--- src/rtl/ddr_rx_deframer_pkg.sv ---
// Shared definitions for the HDR-DDR receive deframer and the CRC-5 engine.
// Holds the FSM encoding, error codes, frame constants and parity/CRC helpers.
package ddr_rx_deframer_pkg;

   typedef enum logic [3:0] {
      ST_IDLE      = 4'd0,
      ST_PREAMBLE  = 4'd1,
      ST_DATA      = 4'd2,
      ST_PARITY    = 4'd3,
      ST_COMMIT_HI = 4'd4,
      ST_COMMIT_LO = 4'd5,
      ST_CRC_TOKEN = 4'd6,
      ST_CRC_VAL   = 4'd7,
      ST_CHECK     = 4'd8
   } state_e;

   localparam logic [3:0] ERR_NONE   = 4'd0;
   localparam logic [3:0] ERR_PARITY = 4'd1;
   localparam logic [3:0] ERR_CRC    = 4'd2;
   localparam logic [3:0] ERR_FRAME  = 4'd3;

   localparam logic [1:0] PRE_DATA  = 2'b10;
   localparam logic [1:0] PRE_CRC   = 2'b01;
   localparam logic [3:0] CRC_TOKEN = 4'hC;
   localparam logic [4:0] CRC5_POLY = 5'h05;
   localparam logic [4:0] CRC_INIT  = 5'h1F;

   // {P1, P0}: P1 is odd parity over odd bits, P0 is inverted parity over even bits
   function automatic logic [1:0] word_parity(input logic [15:0] w);
      return {^(w & 16'hAAAA), ~^(w & 16'h5555)};
   endfunction

   function automatic logic [4:0] crc5_byte(input logic [4:0] crc, input logic [7:0] data);
      logic [4:0] c;
      logic       fb;
      c = crc;
      for (int i = 7; i >= 0; i--) begin
         fb = c[4] ^ data[i];
         c  = {c[3:0], 1'b0} ^ (fb ? CRC5_POLY : 5'h00);
      end
      return c;
   endfunction

endpackage

--- src/rtl/ddr_rx_deframer_crc5.sv ---
// Byte-serial CRC-5 (x^5+x^2+1), MSB first, with clear and byte strobe.
// Shared between the Rx deframer and the Tx framer.
module ddr_crc5 #(
   parameter logic [4:0] INIT = 5'h1F
) (
   input  logic       clk,
   input  logic       rst,
   input  logic       clr,
   input  logic       byte_valid,
   input  logic [7:0] byte_data,
   output logic [4:0] crc
);
   import ddr_rx_deframer_pkg::*;

   logic [4:0] crc_r;
   logic [4:0] crc_nx_s;

   // next CRC value: reseed on clear, fold in one byte when strobed
   always_comb begin
      crc_nx_s = crc_r;
      if (clr) begin
         crc_nx_s = INIT;
      end else if (byte_valid) begin
         crc_nx_s = crc5_byte(crc_r, byte_data);
      end else begin
         crc_nx_s = crc_r;
      end
   end

   // CRC register
   always_ff @(posedge clk) begin
      if (rst) begin
         crc_r <= INIT;
      end else begin
         crc_r <= crc_nx_s;
      end
   end

   assign crc = crc_r;

endmodule

--- src/rtl/ddr_rx_deframer.sv ---
// HDR-DDR receive deframer: strips preamble, checks word parity, writes bytes
// into the register file and verifies the closing CRC-5 word.
module ddr_rx_deframer #(
   parameter int         ADDR_W   = 10,
   parameter int         LEN_W    = 16,
   parameter logic [4:0] CRC_INIT = ddr_rx_deframer_pkg::CRC_INIT
) (
   input  logic              i_sys_clk,
   input  logic              i_sys_rst,
   input  logic              i_start,
   input  logic              i_abort,
   input  logic [LEN_W-1:0]  i_data_len,
   input  logic [ADDR_W-1:0] i_base_addr,
   input  logic              i_bit_valid,
   input  logic              i_sda_bit,
   output logic              o_regf_wr_en,
   output logic [ADDR_W-1:0] o_regf_addr,
   output logic [7:0]        o_regf_rx_data,
   output logic              o_busy,
   output logic              o_done,
   output logic              o_early_term,
   output logic              o_error,
   output logic [3:0]        o_error_type
);
   import ddr_rx_deframer_pkg::*;

   state_e state_r, state_nx_s;
   logic [LEN_W-1:0]  rem_r, rem_nx_s, rem_dec_s;
   logic [ADDR_W-1:0] addr_r, addr_nx_s, addr_inc_s;
   logic [15:0]       word_r, word_nx_s, hold_r, hold_nx_s;
   logic [4:0]        fld_r, fld_nx_s, fld_sh_s, cnt_r, cnt_nx_s, cnt_inc_s;
   logic              early_r, early_nx_s;
   logic              wr_en_r, wr_en_nx_s, busy_r, busy_nx_s, done_r, done_nx_s;
   logic              early_term_r, early_term_nx_s, error_r, error_nx_s;
   logic [ADDR_W-1:0] waddr_r, waddr_nx_s;
   logic [7:0]        wdata_r, wdata_nx_s, crc_byte_s;
   logic [3:0]        error_type_r, error_type_nx_s, err_code_s;
   logic              crc_clr_s, crc_vld_s, err_s, pre_ok_s, carry_s;
   logic [1:0]        pre_s;
   logic [4:0]        crc_s;

   assign cnt_inc_s  = cnt_r + {4'd0, i_bit_valid};
   assign fld_sh_s   = {fld_r[3:0], i_sda_bit};
   assign rem_dec_s  = (rem_r != {LEN_W{1'b0}}) ? (rem_r - {{(LEN_W-1){1'b0}}, 1'b1}) : rem_r;
   assign addr_inc_s = addr_r + {{(ADDR_W-1){1'b0}}, 1'b1};

   ddr_crc5 #(.INIT(CRC_INIT)) u_crc5 (
      .clk        (i_sys_clk),
      .rst        (i_sys_rst),
      .clr        (crc_clr_s),
      .byte_valid (crc_vld_s),
      .byte_data  (crc_byte_s),
      .crc        (crc_s)
   );

   // next-state, datapath and registered-output decode
   always_comb begin
      state_nx_s = state_r;   rem_nx_s = rem_r;     addr_nx_s = addr_r;
      word_nx_s  = word_r;    hold_nx_s = hold_r;   fld_nx_s = fld_r;
      cnt_nx_s   = cnt_r;     early_nx_s = early_r;
      wr_en_nx_s = 1'b0;      waddr_nx_s = waddr_r; wdata_nx_s = wdata_r;
      done_nx_s  = 1'b0;      early_term_nx_s = 1'b0;
      error_nx_s = 1'b0;      error_type_nx_s = error_type_r;
      busy_nx_s  = 1'b0;      crc_clr_s = 1'b0;     crc_vld_s = 1'b0;
      crc_byte_s = 8'h00;     err_s = 1'b0;         err_code_s = ERR_NONE;
      pre_ok_s   = 1'b0;      carry_s = 1'b0;       pre_s = 2'b00;

      case (state_r)
         ST_IDLE: begin
            if (i_start) begin
               state_nx_s = ST_PREAMBLE;  rem_nx_s = i_data_len;  addr_nx_s = i_base_addr;
               crc_clr_s  = 1'b1;         early_nx_s = 1'b0;      cnt_nx_s = 5'd0;
               fld_nx_s   = 5'd0;         error_type_nx_s = ERR_NONE;
            end else begin
               state_nx_s = ST_IDLE;
            end
         end
         ST_PREAMBLE: begin
            // both preamble bits may already have landed during the commit cycles
            if (cnt_r == 5'd2) begin
               pre_ok_s = 1'b1;  pre_s = fld_r[1:0];  carry_s = i_bit_valid;
            end else if (i_bit_valid && (cnt_r == 5'd1)) begin
               pre_ok_s = 1'b1;  pre_s = {fld_r[0], i_sda_bit};
            end else if (i_bit_valid) begin
               fld_nx_s = fld_sh_s;  cnt_nx_s = cnt_inc_s;
            end else begin
               cnt_nx_s = cnt_r;
            end
            if (pre_ok_s) begin
               cnt_nx_s  = carry_s ? 5'd1 : 5'd0;
               fld_nx_s  = {4'd0, carry_s & i_sda_bit};
               word_nx_s = {15'd0, carry_s & i_sda_bit};
               if ((pre_s == PRE_DATA) && (rem_r != {LEN_W{1'b0}})) begin
                  state_nx_s = ST_DATA;
               end else if (pre_s == PRE_CRC) begin
                  state_nx_s = ST_CRC_TOKEN;
                  early_nx_s = (rem_r != {LEN_W{1'b0}});
               end else begin
                  err_s = 1'b1;  err_code_s = ERR_FRAME;
               end
            end else begin
               state_nx_s = ST_PREAMBLE;
            end
         end
         ST_DATA: begin
            if (i_bit_valid) begin
               word_nx_s = {word_r[14:0], i_sda_bit};
               if (cnt_r == 5'd15) begin
                  state_nx_s = ST_PARITY;  cnt_nx_s = 5'd0;  fld_nx_s = 5'd0;
               end else begin
                  cnt_nx_s = cnt_inc_s;
               end
            end else begin
               cnt_nx_s = cnt_r;
            end
         end
         ST_PARITY: begin
            if (i_bit_valid && (cnt_r == 5'd1)) begin
               if ({fld_r[0], i_sda_bit} == word_parity(word_r)) begin
                  state_nx_s = ST_COMMIT_HI;  hold_nx_s = word_r;
                  cnt_nx_s   = 5'd0;          fld_nx_s  = 5'd0;
                  wr_en_nx_s = 1'b1;          waddr_nx_s = addr_r;  wdata_nx_s = word_r[15:8];
                  addr_nx_s  = addr_inc_s;    rem_nx_s   = rem_dec_s;
               end else begin
                  err_s = 1'b1;  err_code_s = ERR_PARITY;
               end
            end else if (i_bit_valid) begin
               fld_nx_s = fld_sh_s;  cnt_nx_s = cnt_inc_s;
            end else begin
               cnt_nx_s = cnt_r;
            end
         end
         ST_COMMIT_HI, ST_COMMIT_LO: begin
            crc_vld_s = 1'b1;
            if (state_r == ST_COMMIT_HI) begin
               // low byte of an odd-length frame is padding: CRC only, no write
               crc_byte_s = hold_r[15:8];  state_nx_s = ST_COMMIT_LO;
               wr_en_nx_s = (rem_r != {LEN_W{1'b0}});
               waddr_nx_s = addr_r;        wdata_nx_s = hold_r[7:0];
               addr_nx_s  = addr_inc_s;    rem_nx_s   = rem_dec_s;
            end else begin
               crc_byte_s = hold_r[7:0];   state_nx_s = ST_PREAMBLE;
            end
            if (i_bit_valid && (cnt_r < 5'd2)) begin
               fld_nx_s = fld_sh_s;  cnt_nx_s = cnt_inc_s;
            end else begin
               cnt_nx_s = cnt_r;
            end
         end
         ST_CRC_TOKEN: begin
            if (i_bit_valid && (cnt_r == 5'd3)) begin
               if ({fld_r[2:0], i_sda_bit} == CRC_TOKEN) begin
                  state_nx_s = ST_CRC_VAL;  cnt_nx_s = 5'd0;  fld_nx_s = 5'd0;
               end else begin
                  err_s = 1'b1;  err_code_s = ERR_FRAME;
               end
            end else if (i_bit_valid) begin
               fld_nx_s = fld_sh_s;  cnt_nx_s = cnt_inc_s;
            end else begin
               cnt_nx_s = cnt_r;
            end
         end
         ST_CRC_VAL: begin
            if (i_bit_valid) begin
               fld_nx_s = fld_sh_s;
               if (cnt_r == 5'd4) begin
                  state_nx_s = ST_CHECK;  cnt_nx_s = 5'd0;
               end else begin
                  cnt_nx_s = cnt_inc_s;
               end
            end else begin
               cnt_nx_s = cnt_r;
            end
         end
         ST_CHECK: begin
            if (fld_r == crc_s) begin
               state_nx_s = ST_IDLE;  done_nx_s = 1'b1;  early_term_nx_s = early_r;
            end else begin
               err_s = 1'b1;  err_code_s = ERR_CRC;
            end
         end
         default: begin
            state_nx_s = ST_IDLE;
         end
      endcase

      if (err_s) begin
         state_nx_s = ST_IDLE;  error_nx_s = 1'b1;  error_type_nx_s = err_code_s;  wr_en_nx_s = 1'b0;
      end else begin
         error_nx_s = 1'b0;
      end

      if (i_abort) begin
         state_nx_s = ST_IDLE;  wr_en_nx_s = 1'b0;  waddr_nx_s = {ADDR_W{1'b0}};  wdata_nx_s = 8'h00;
         done_nx_s  = 1'b0;     early_term_nx_s = 1'b0;  error_nx_s = 1'b0;
         error_type_nx_s = ERR_NONE;  busy_nx_s = 1'b0;  crc_vld_s = 1'b0;
      end else begin
         busy_nx_s = (state_nx_s != ST_IDLE);
      end
   end

   // state, datapath and output registers
   always_ff @(posedge i_sys_clk) begin
      if (i_sys_rst) begin
         state_r <= ST_IDLE;  rem_r <= {LEN_W{1'b0}};  addr_r <= {ADDR_W{1'b0}};
         word_r <= 16'h0000;  hold_r <= 16'h0000;     fld_r <= 5'd0;  cnt_r <= 5'd0;
         early_r <= 1'b0;     wr_en_r <= 1'b0;        waddr_r <= {ADDR_W{1'b0}};
         wdata_r <= 8'h00;    busy_r <= 1'b0;         done_r <= 1'b0;
         early_term_r <= 1'b0;  error_r <= 1'b0;      error_type_r <= ERR_NONE;
      end else begin
         state_r <= state_nx_s;  rem_r <= rem_nx_s;    addr_r <= addr_nx_s;
         word_r <= word_nx_s;    hold_r <= hold_nx_s;  fld_r <= fld_nx_s;  cnt_r <= cnt_nx_s;
         early_r <= early_nx_s;  wr_en_r <= wr_en_nx_s;  waddr_r <= waddr_nx_s;
         wdata_r <= wdata_nx_s;  busy_r <= busy_nx_s;    done_r <= done_nx_s;
         early_term_r <= early_term_nx_s;  error_r <= error_nx_s;  error_type_r <= error_type_nx_s;
      end
   end

   assign o_regf_wr_en   = wr_en_r;
   assign o_regf_addr    = waddr_r;
   assign o_regf_rx_data = wdata_r;
   assign o_busy         = busy_r;
   assign o_done         = done_r;
   assign o_early_term   = early_term_r;
   assign o_error        = error_r;
   assign o_error_type   = error_type_r;

endmodule

--- config.mk ---
export PLATFORM = ihp-sg13g2
export DESIGN_NAME = ddr_rx_deframer
export DESIGN_NICKNAME = d
export VERILOG_FILES = /design/src/rtl/ddr_rx_deframer_pkg.sv /design/src/rtl/ddr_rx_deframer_crc5.sv /design/src/rtl/ddr_rx_deframer.sv
export SDC_FILE = /design/constraint.sdc
export NUM_CORES = 1
export LEC_CHECK = 0
export ABC_AREA = 1
export BUFFER_PORTS_ARGS = -buffer_cell sg13g2_buf_2
export CAP_MARGIN = 30
export CORE_ASPECT_RATIO = 1.25
export CORE_UTILIZATION = 30
export CTS_CLUSTER_SIZE = 8
export DETAILED_ROUTE_END_ITERATION = 8
export GPL_TIMING_DRIVEN = 0
export PLACE_DENSITY_LB_ADDON = 0.1
export SLEW_MARGIN = 20
export SYNTH_ARGS = -nofsm -noshare
export SYNTH_HDL_FRONTEND = slang
export SYNTH_SLANG_ARGS = --single-unit
--- constraint.sdc ---
create_clock -name i_sys_clk -period 4.3 [get_ports i_sys_clk]
set_clock_uncertainty 0.2 [all_clocks]
set_input_delay 0.43 -clock i_sys_clk [delete_from_list [all_inputs] [get_ports i_sys_clk]]
set_output_delay 0.43 -clock i_sys_clk [all_outputs]
set_load 0.01 [all_outputs]
==> results.md, run 1 <==
- Gate Count Post-Synth: 739
- Distinct cells, synth: 30
- Psw: 0.402 mW
- Synthesis-to-finish area growth: 21.8%
- Max Clk Rate: 369 MHz
- Core ar.: 0.0341 mm²
- WL Metal2: 13800 µm
- Power Internal: 1.94 mW
- Drt wl/cell: 25.7 µm
- Status: finished, violations left
- Largest family of logic cells by synthesized area: compound AO/OA/AOI/OAI gates
- Clock slew at reported path FFs: 0.03 ns
- Dpl ws: 1.32 ns
- Rows: 54
- Pwr/cell area: 183 mW/mm²
- Area fraction in compound gates after synthesis: 0.215
- N_taps: 0
- Max_cap viols: 0
- Metal4 WL: 523 µm
- CTS sink cnt: 103
- HP Class: flop to flop
- Least-Margin Pin Slew: 0.507 ns
- Initial antenna violation count: 0
- Mux cell area share after synthesis: 0
- DR pass1 iterations: 4
- Via/cell ratio: 5.55
- Switching part of the total: 0.172
- Static Leak: 1360 nW
- Crit path max fanout: 8
- Min Hold Slack: 0.0856 ns
- Fin. Hold Viols: 0
- Metal3 wire length: 10300 µm
- TritonCTS Buffers: 17
- Cell Area, Synth: 0.0105 mm²
- Initial Util: 0.308
- RSZ-0062 raised after global routing: no
- Root buffer cell: buf_8
- Vias in the first global route: 5589
- Total wire length: 24600 µm
- First-pass GRT wire length: 37800 µm
- Share of post-route cells with drive strength above 1: 0.0867
- Die area: 0.0495 mm²
- Critical Path AT: 2.69 ns
- Final setup violation count: 0
- Worst VDD drop: 2000 µV
- Minimum clock period: 2.71 ns
- Grt ovf: 0
- Die Wd: 202 µm
- Sequential share of the synthesized area: 0.480
- Critical path required time: 4.28 ns
- Commonest non-fill, non-tap cell in the layout: a21oi_1
- Simple-gate area share of the yosys netlist: 0.177
- Port buffer count: 54
- Post-cts sizing count: 0
- Io pins: 59
- Synthesis Warnings: 1
- Worst setup SP type: flop
- Final slew viol count: 0
- RePlAce Congestion: 0.478
- Worst rel slew slack: 0.798
- Initial drt markers: 210
- Clock share of power: 0.368
- Dpl hpwl: 19900 µm
- Top_reg_cell synth: dfrbpq_1
- XOR/XNOR Fraction of Synth Area: 0.0497
- Period utilisation layout: 0.630
- CTS tree: done
- Largest net degree at the start of global routing: 17
- Final antenna-violating net count: 0
- Comb power frac: 0.058
- Setup_tns: 0 ns
- Post-CTS Setup Bufs: 0
- CTS Hold Bufs: 0
- Seq pwr share: 0.574
- Highest metal used: Metal4
- Worst-Skew Late Latency: 0.30 ns
- CTS max path bufs: 2
- Yosys reg bits: 103
- Critical path endpoint category: flop
- Total Power: 2.34 mW
- DRC Markers: 0
- Worst path setup slack after routing: 1.59 ns
- GRT Total Usage: 0.0685
- Avg Cell Area, Syn: 14.2 µm²
- Max-fanout violation count: 1
- Kind of critical path: flop to flop
- Die height: 244 µm
- Final net count: 982
- Via Count: 5314
- ANT cells: 0
- Most frequent cells in the layout: 121 x a21oi_1, 103 x o21ai_1, 103 x dfrbpq_1, 103 x tiehi, 100 x inv_1
- CTS HTree Levels: 4
- Failing checks: fanout limit
-- power by group through the flow --
stage	combinational, mW	clock [mW]	sequential [mW]
after CTS	0.138	0.876	1.34
after global routing	0.157	0.912	1.34
after detailed placement	0.137	0	1.35
final	0.137	0.860	1.34
after global placement	0.133	0	1.35
after floorplan	0.0928	0	1.35
-- cells by family after synthesis --
logic type	count (synthesis)
AO/OA/AOI/OAI	243
XOR/XNOR	36
buffers and inverters	133
AND/OR/NAND/NOR	222
other	2
flip-flops	103
-- worst paths after layout --
check | startpoint | endpoint | slack, ns | cells past startpoint
hold reg to reg | o_regf_addr[9] | o_regf_addr[9] | 0.09 | 2
setup reg to reg | word_r[15] | o_regf_rx_data[7] | 1.59 | 16
setup / recovery | word_r[15] | o_regf_rx_data[7] | 1.59 | 16
hold / removal | o_regf_addr[9] | o_regf_addr[9] | 0.09 | 2
-- cell usage after synthesis, drive strengths merged, types with 6 or more instances --
cell,instances,area share
nand2b,7,0.0060
nor3,24,0.022
inv,91,0.047
xnor2,28,0.039
nor4,7,0.0072
buf,42,0.030
dfrbpq,103,0.48
xor2,8,0.011
nor2b,10,0.0093
o21ai,103,0.089
a22oi,13,0.013
a21oi,122,0.11
nand4,6,0.0062
nand2,52,0.036
nor2,77,0.054
nand3,29,0.025
-- per-layer routing --
layer | vias up | global-route usage
Metal3 | 64 | 0.102
Metal5 | - | 0
Metal4 | 0 | 0.000826
Metal2 | 2360 | 0.181
Metal1 | 2890 | -
-- through the flow --
step / cell area (µm²) / std cells / util
2_1_floorplan: 11300 / 842 / -
3_3_place_gp: 11800 / 896 / 0.345
3_5_place_dp: 12000 / 931 / 0.352
4_1_cts: 12800 / 957 / 0.375
5_1_grt: 12800 / 957 / 0.375
6_report: 12800 / 957 / 0.375
-- state kept, by name, summed over array words and instances (netlist names), 2 cells and up --
signal / count
hold_r: 16
rem_r: 16
word_r: 16
addr_r: 10
o_regf_addr: 10
o_regf_rx_data: 8
cnt_r: 5
fld_r: 5
u_crc5.crc: 5
state_r: 4
o_error_type: 2
-- layout make-up --
class	count	area (µm²)
clock buffer	17	749
sequential	103	5050
multi-input combinational	501	4640
buffer	42	318
tie	105	762
timing repair buffer	89	744
clock inverter	9	49.0
fill	2278	21300
inverter	91	495
-- worst max-delay path: stages, from the launching register on --
cell	delay, ns
dfrbpq_1	0.24
xor2_1	0.14
xnor2_1	0.14
xnor2_1	0.12
xnor2_1	0.11
nand2_1	0.12
nor2b_1	0.07
buf_1	0.19
nor2_1	0.13
buf_1	0.13
buf_1	0.17
inv_1	0.09
buf_1	0.21
buf_1	0.16
buf_1	0.20
o21ai_1	0.09
a21oi_1	0.07
Note: power is estimated with default switching activity, not from simulation.
==> run 2, diff against run 1 <==
- ABC_AREA: 1 -> 0
- clock period: 4.3 -> 2.35 ns (I/O delays scaled with it)
==> run 2 against run 1 <==
Effect of this change:
- routed wire length grew 18%
- critical endpoint is now u_crc5.crc[2]
- area after synthesis up 11%
- cell area grew 13%
- first-iteration DRC count increased by 44%
- the flow still finishes with violations (fanout limit)
- via count increased by 8.6%
- non-clock buffer count rose by 53
- global-route usage increased by 0.48 points
- hold slack worse by 0.071 ns
- combinational power increased by 85%
==> results.md, run 2 <==
- Synthesis Warnings: 1
- Top-count cell post-synth: dfrbpq_1
- GRT Total Usage: 0.0733
- Critical Path AT: 2.20 ns
- Critical path required time: 2.33 ns
- Distinct cells, synth: 39
- Worst path setup slack after routing: 0.127 ns
- Max-fanout violation count: 1
- Total Power: 4.27 mW
- WL Metal2: 15700 µm
- Worst path cell trace: buf_4 > buf_1 > nor2b_1 > buf_2 > buf_2 > nand2_2 > nand2_1 > buf_2 > buf_2 > nor2_1 > nor2_2 > nand3_1
- Final setup violation count: 0
- Rows: 57
- Placed insts: 951
- DR pass1 iterations: 4
- Yosys reg bits: 103
- Failing checks: fanout limit
- Avg Cell Area, Syn: 15.4 µm²
- Kind of critical path: flop to flop
- Final slew viol count: 0
- Largest net degree at the start of global routing: 17
- Root buffer cell: buf_8
- First-pass GRT wire length: 43500 µm
- Gate Count Post-Synth: 754
- Biggest regs: hold_r: 16 flops, rem_r: 16 flops, word_r: 16 flops
- Most frequent cells in the layout: 103 x dfrbpq_1, 103 x tiehi, 80 x nand2_1, 78 x buf_2, 76 x a21oi_1
- Cell Area, Synth: 0.0116 mm²
- Vias in the first global route: 5891
- Top cell type's share of synthesized area: 0.433
- Total wire length: 29000 µm
- Metal4 WL: 995 µm
- Top_reg_cell synth: dfrbpq_1
- Worst VDD drop: 6910 µV
- Worst path bufs/invs: 6
- Crit path max-delay family: simple AND/OR/NAND/NOR gates
- Layout Utilization: 0.381
- Clock slew at reported path FFs: 0.03 ns
- Die height: 255 µm
- DRC Markers: 0
- Metal3 wire length: 12300 µm
- CTS max path bufs: 2
- RePlAce Congestion: 0.498
- Die Wd: 211 µm
- Slowest cell on crit path: dfrbpq_1
- Share of post-route cells with drive strength above 1: 0.149
- Worst rel slew slack: 0.860
- Initial drt markers: 303
- Static Leak: 1530 nW
- ANT cells: 0
- Sequential share of the synthesized area: 0.433
- Dpl hpwl: 22800 µm
- Pwr/cell area: 297 mW/mm²
- Grt ovf: 0
- Status: finished, violations left
- Port buffer count: 54
- Io pins: 59
- Max Clk Rate: 450 MHz
- CTS HTree Levels: 4
- Max_cap viols: 0
- Initial Util: 0.308
- Worst-Skew Late Latency: 0.31 ns
- Period utilisation layout: 0.946
- Die area: 0.0539 mm²
- Drt wl/cell: 29.0 µm
- Most frequent cells after synthesis: 103 x dfrbpq_1, 80 x nand2_1, 78 x a21oi_1
- Worst setup SP type: flop
- Synth area leader: dfrbpq_1
- Via Count: 5769
- Crit-path max cell delay: 0.19 ns
- N_taps: 0
- Least-Margin Pin Slew: 0.352 ns
- FILL cells: 2461
- Critical path endpoint category: flop
- Dpl ws: -0.188 ns
- HP Class: primary input to flop
- CP most frequent cell: buf_2
- Layout Cells excl Fill: 1002
- Minimum clock period: 2.22 ns
- Core ar.: 0.0379 mm²
- Final antenna-violating net count: 0
- Crit path max fanout: 8
- RSZ-0062 raised after global routing: no
- Synthesis-to-finish area growth: 23.7%
- Final net count: 1027
- CTS tree: done
- CTS sink cnt: 103
- TritonCTS Buffers: 17
- Initial antenna violation count: 0
- Top cells by area, synth: dfrbpq_1 43%, a21oi_1 6.1%, mux2_1 5.9%, nand2_1 5.0%, o21ai_1 4.0%
- Via/cell ratio: 5.76
- Fin. Hold Viols: 0
-- run 2: changes by cell type after synthesis, sizes merged, moves of 20 or more --
cell	previous run	this run
a21oi	122	80
o21ai	103	51
inv	91	15
nand2	52	85
mux2	0	38
nor2b	10	30
buf	42	65
-- run 2: routing by layer --
layer   vias to the layer above  share of wire  GRT usage
Metal2                     2609           0.54      0.193
Metal4                        2          0.034    0.00148
Metal5                        -        0.00052          0
Metal3                      116           0.42      0.108
Metal1                     3042              -          -
-- run 2: cells by family (layout without fill, tap and decap cells) --
group,after synthesis,after routing,synth area share
XOR/XNOR,39,39,0.0486
flip-flops,103,103,0.433
AO/OA/AOI/OAI,155,155,0.129
multiplexers,38,38,0.0592
AND/OR/NAND/NOR,337,337,0.260
other,2,105,0.00125
buffers and inverters,80,225,0.0684
-- run 2: layout make-up --
| cell class | count | area, µm² | share of cell area |
|---|---|---|---|
| Clock buffer | 17 | 749 | 0.0520 |
| Buffer | 65 | 713 | 0.0495 |
| Inverter | 15 | 83.5 | 0.00579 |
| Sequential cell | 103 | 5050 | 0.350 |
| Tie cell | 105 | 762 | 0.0529 |
| Multi-Input combinational cell | 569 | 5840 | 0.405 |
| Clock inverter | 9 | 49.0 | 0.00340 |
| Timing Repair Buffer | 119 | 1170 | 0.0813 |
-- run 2: worst paths after layout --
kind | startpoint | endpoint | cells past startpoint | slack (ns)
setup / recovery | state_r[2] | u_crc5.crc[2] | 12 | 0.13
setup reg to reg | state_r[2] | u_crc5.crc[2] | 12 | 0.13
hold / removal | i_data_len[4] | rem_r[4] | 5 | 0.01
hold reg to reg | o_regf_addr[7] | o_regf_addr[7] | 2 | 0.09
-- run 2: stage by stage --
step                hold WS, ns  area [µm²]  setup TNS, ns
CTS                  0.00000716       14300              0
global placement         0.0855       12900              0
detailed placement       0.0860       13200          -2.76
floorplan                0.0546       12400              0
finish                   0.0149       14400              0
global route            0.00139       14400              0
-- run 2: where the power goes --
part           switching (mW)  internal (mW)
clock network           0.570           1.03
logic                   0.148          0.105
registers              0.0189           2.40
total                   0.737           3.54
-- run 2: timing repair --
action | 4_1_cts | 5_1_grt
resized for setup | 5 | 11
endpoints found under the setup margin | 22 | 43
pin swaps | 1 | 4
hold endpoints to repair | 22 | 0
setup buffers | 1 | 3
hold buffers | 21 | 0
-- run 2: worst register-to-register path, stage delays in order, from the launching register on --
cell      delay (ns)
dfrbpq_1        0.19
buf_4           0.10
buf_1           0.16
nor2b_1         0.18
buf_2           0.13
buf_2           0.14
nand2_2         0.19
nand2_1         0.11
buf_2           0.11
buf_2           0.17
nor2_1          0.18
nor2_2          0.15
nand3_1         0.09
==> run 3, diff against run 2 <==
- SYNTH_HIERARCHICAL: not set -> 1
==> run 3 against run 2 <==
Effect of this change:
- the run still ends with fanout limit unresolved
- register-to-register slack improved by 0.04 ns
- fmax grew 2.1%
- clock power about the same
- critical path type unchanged
- largest power group unchanged
- highest routed layer is now Metal4
==> results.md, run 3 <==
- Layout Cells excl Fill: 1048
- ANT cells: 0
- Static Leak: 1510 nW
- Initial drt markers: 345
- RSZ-0062 raised after global routing: no
- WL Metal2: 16100 µm
- Layout Cell Area excl Fill: 0.0143 mm²
- Share of post-route cells with drive strength above 1: 0.123
- Metal3 wire length: 12200 µm
- Top_reg_cell synth: dfrbpq_1
- CTS HTree Levels: 4
- Initial antenna violation count: 0
- Cell Area, Synth: 0.0115 mm²
- Top cell type's share of synthesized area: 0.439
- TritonCTS Buffers: 17
- Hold path start: i_sys_rst
- Crit path max fanout: 8
- Power Internal: 3.53 mW
- Sequential share of the synthesized area: 0.439
- Core ar.: 0.0376 mm²
- R2r setup slk: 0.17 ns
- Root buffer cell: buf_8
- Metal4 WL: 799 µm
- HP Class: primary input to flop
- Rows: 57
- Worst rel slew slack: 0.852
- Gate Count Post-Synth: 795
- Comb power frac: 0.058
- Period utilisation layout: 0.927
- DP Area: 0.0130 mm²
- First-pass GRT wire length: 44500 µm
- Final antenna-violating net count: 0
- Die Wd: 210 µm
- Max_cap viols: 0
- Synthesis Warnings: 4
- Largest net degree at the start of global routing: 17
- GRT Total Usage: 0.0746
- Total wire length: 29100 µm
- Switching part of the total: 0.171
- Psw: 0.729 mW
- Worst R2R Start: state_r[1]
- Placed insts: 993
- Final net count: 1073
- Distinct cells, synth: 35
- Worst VDD drop: 3930 µV
- R2R depth: 12
- Via Count: 6100
- Drt wl/cell: 27.8 µm
- Kind of critical path: flop to flop
- CTS sink cnt: 103
- Pwr/cell area: 297 mW/mm²
- Biggest regs: hold_r: 16 flops, rem_r: 16 flops, word_r: 16 flops
- RePlAce Congestion: 0.498
- Final slew viol count: 0
- Worst hold stages: 3
- Die height: 254 µm
- Worst setup SP type: flop
- N_taps: 0
- Synth area leader: dfrbpq_1
- Avg Cell Area, Syn: 14.5 µm²
- FILL cells: 2498
- Dpl hpwl: 22900 µm
- Die area: 0.0533 mm²
- Max-fanout violation count: 1
- Vias in the first global route: 6265
- Critical path required time: 2.33 ns
- DR pass1 iterations: 4
- Max Clk Rate: 459 MHz
- DRC Markers: 0
- CP startpoint: state_r[1]
- CTS tree: done
- Setup_tns: 0 ns
- Fin. Hold Viols: 0
- Commonest non-fill, non-tap cell in the layout: a21oi_1
- Clock share of power: 0.377
- Worst-Skew Late Latency: 0.31 ns
- Min Hold Slack: 0.0430 ns
- Status: finished, violations left
- Critical Path AT: 2.16 ns
- Seq pwr share: 0.565
- Sequential Area: 0.00505 mm²
- Via/cell ratio: 5.82
- Port buffer count: 56
- Yosys reg bits: 103
- Total Power: 4.26 mW
- Most frequent cells after synthesis: 118 x a21oi_1, 103 x dfrbpq_1, 102 x nand2_1
- Top cells by area, synth: dfrbpq_1 44%, a21oi_1 9.3%, nand2_1 6.4%, o21ai_1 4.6%, nor2_1 4.4%
- Multi-input gate area: 0.00571 mm²
- Clock slew at reported path FFs: 0.03 ns
- Most frequent cells in the layout: 117 x a21oi_1, 103 x dfrbpq_1, 103 x tiehi, 102 x nand2_1, 86 x buf_2
- Critical path endpoint category: flop
- Synthesis-to-finish area growth: 24.8%
- Grt ovf: 0
- Failing checks: fanout limit
- CTS max path bufs: 2
- Final setup violation count: 0
- Io pins: 59
- Minimum clock period: 2.18 ns
- Top-count cell post-synth: a21oi_1
- Initial Util: 0.305
- Least-Margin Pin Slew: 0.372 ns
-- run 3: cell types whose count changed after synthesis, moves of 6 or more --
| cell | delta |
|---|---|
| a21oi_1 | +40 |
| mux2_1 | -27 |
| nand2_1 | +22 |
| nand2b_1 | +6 |
| nor2_1 | +17 |
| nor2_2 | -9 |
| nor2b_1 | -9 |
| nor3_1 | +9 |
| o21ai_1 | +7 |
| xor2_1 | -7 |
-- run 3: per-layer routing --
layer	part of all wire	GRT usage	up-vias
Metal1	-	-	3172
Metal4	0.027	0	0
Metal5	0	0	-
Metal3	0.42	0.111	93
Metal2	0.55	0.197	2835
-- run 3: logic make-up after synthesis --
group	share of synthesized area
xor+xnor	0.0467
flops	0.439
other cells	0.00190
buf+inv	0.0648
mux	0.0174
compound gates	0.166
simple gates	0.264
-- run 3: worst paths after layout --
check                        to
setup / recovery      word_r[8]
hold / removal    u_crc5/crc[0]
setup reg to reg      word_r[8]
hold reg to reg    o_early_term
-- run 3: what timing repair did --
item,CTS,global route
setup buffers,2,1
hold buffers,26,0
endpoints found under the setup margin,26,46
gates cloned,0,0
endpoints found under the hold margin,27,0
resized for setup,3,15
pin swaps,2,5
-- run 3: stage by stage --
step,setup WS (ns),util
6_report,0.172,0.381
5_1_grt,0.0203,0.381
4_1_cts,0.0275,0.379
3_5_place_dp,-0.232,0.346
3_3_place_gp,0.162,0.338
2_1_floorplan,0.645,-
-- run 3: critical path: stages, from the launching register on --
cell and delay (ns):
dfrbpq_1 0.17, buf_2 0.10, buf_2 0.09, buf_1 0.15
nand2b_1 0.17, nor2_1 0.23, and3_1 0.20, a21o_1 0.11
buf_2 0.12, buf_2 0.11, buf_1 0.17, nand3_1 0.15
a21oi_1 0.09
-- run 3: final cells by class --
type	count	share of cell area
inverters	18	0.00684
tie cells	105	0.0532
repair buffers	125	0.0885
multi-input cells	603	0.399
clock inverters	9	0.00342
flip-flops and latches	103	0.352
clock buffers	17	0.0523
plain buffers	68	0.0452
-- run 3: power by group through the flow --
stage          clock network, mW  logic [mW]  registers [mW]
3_5_place_dp                   0       0.218            2.43
6_report                    1.60       0.246            2.41
3_3_place_gp                   0       0.212            2.43
4_1_cts                     1.65       0.246            2.41
2_1_floorplan                  0       0.140            2.43
5_1_grt                     1.72       0.275            2.41
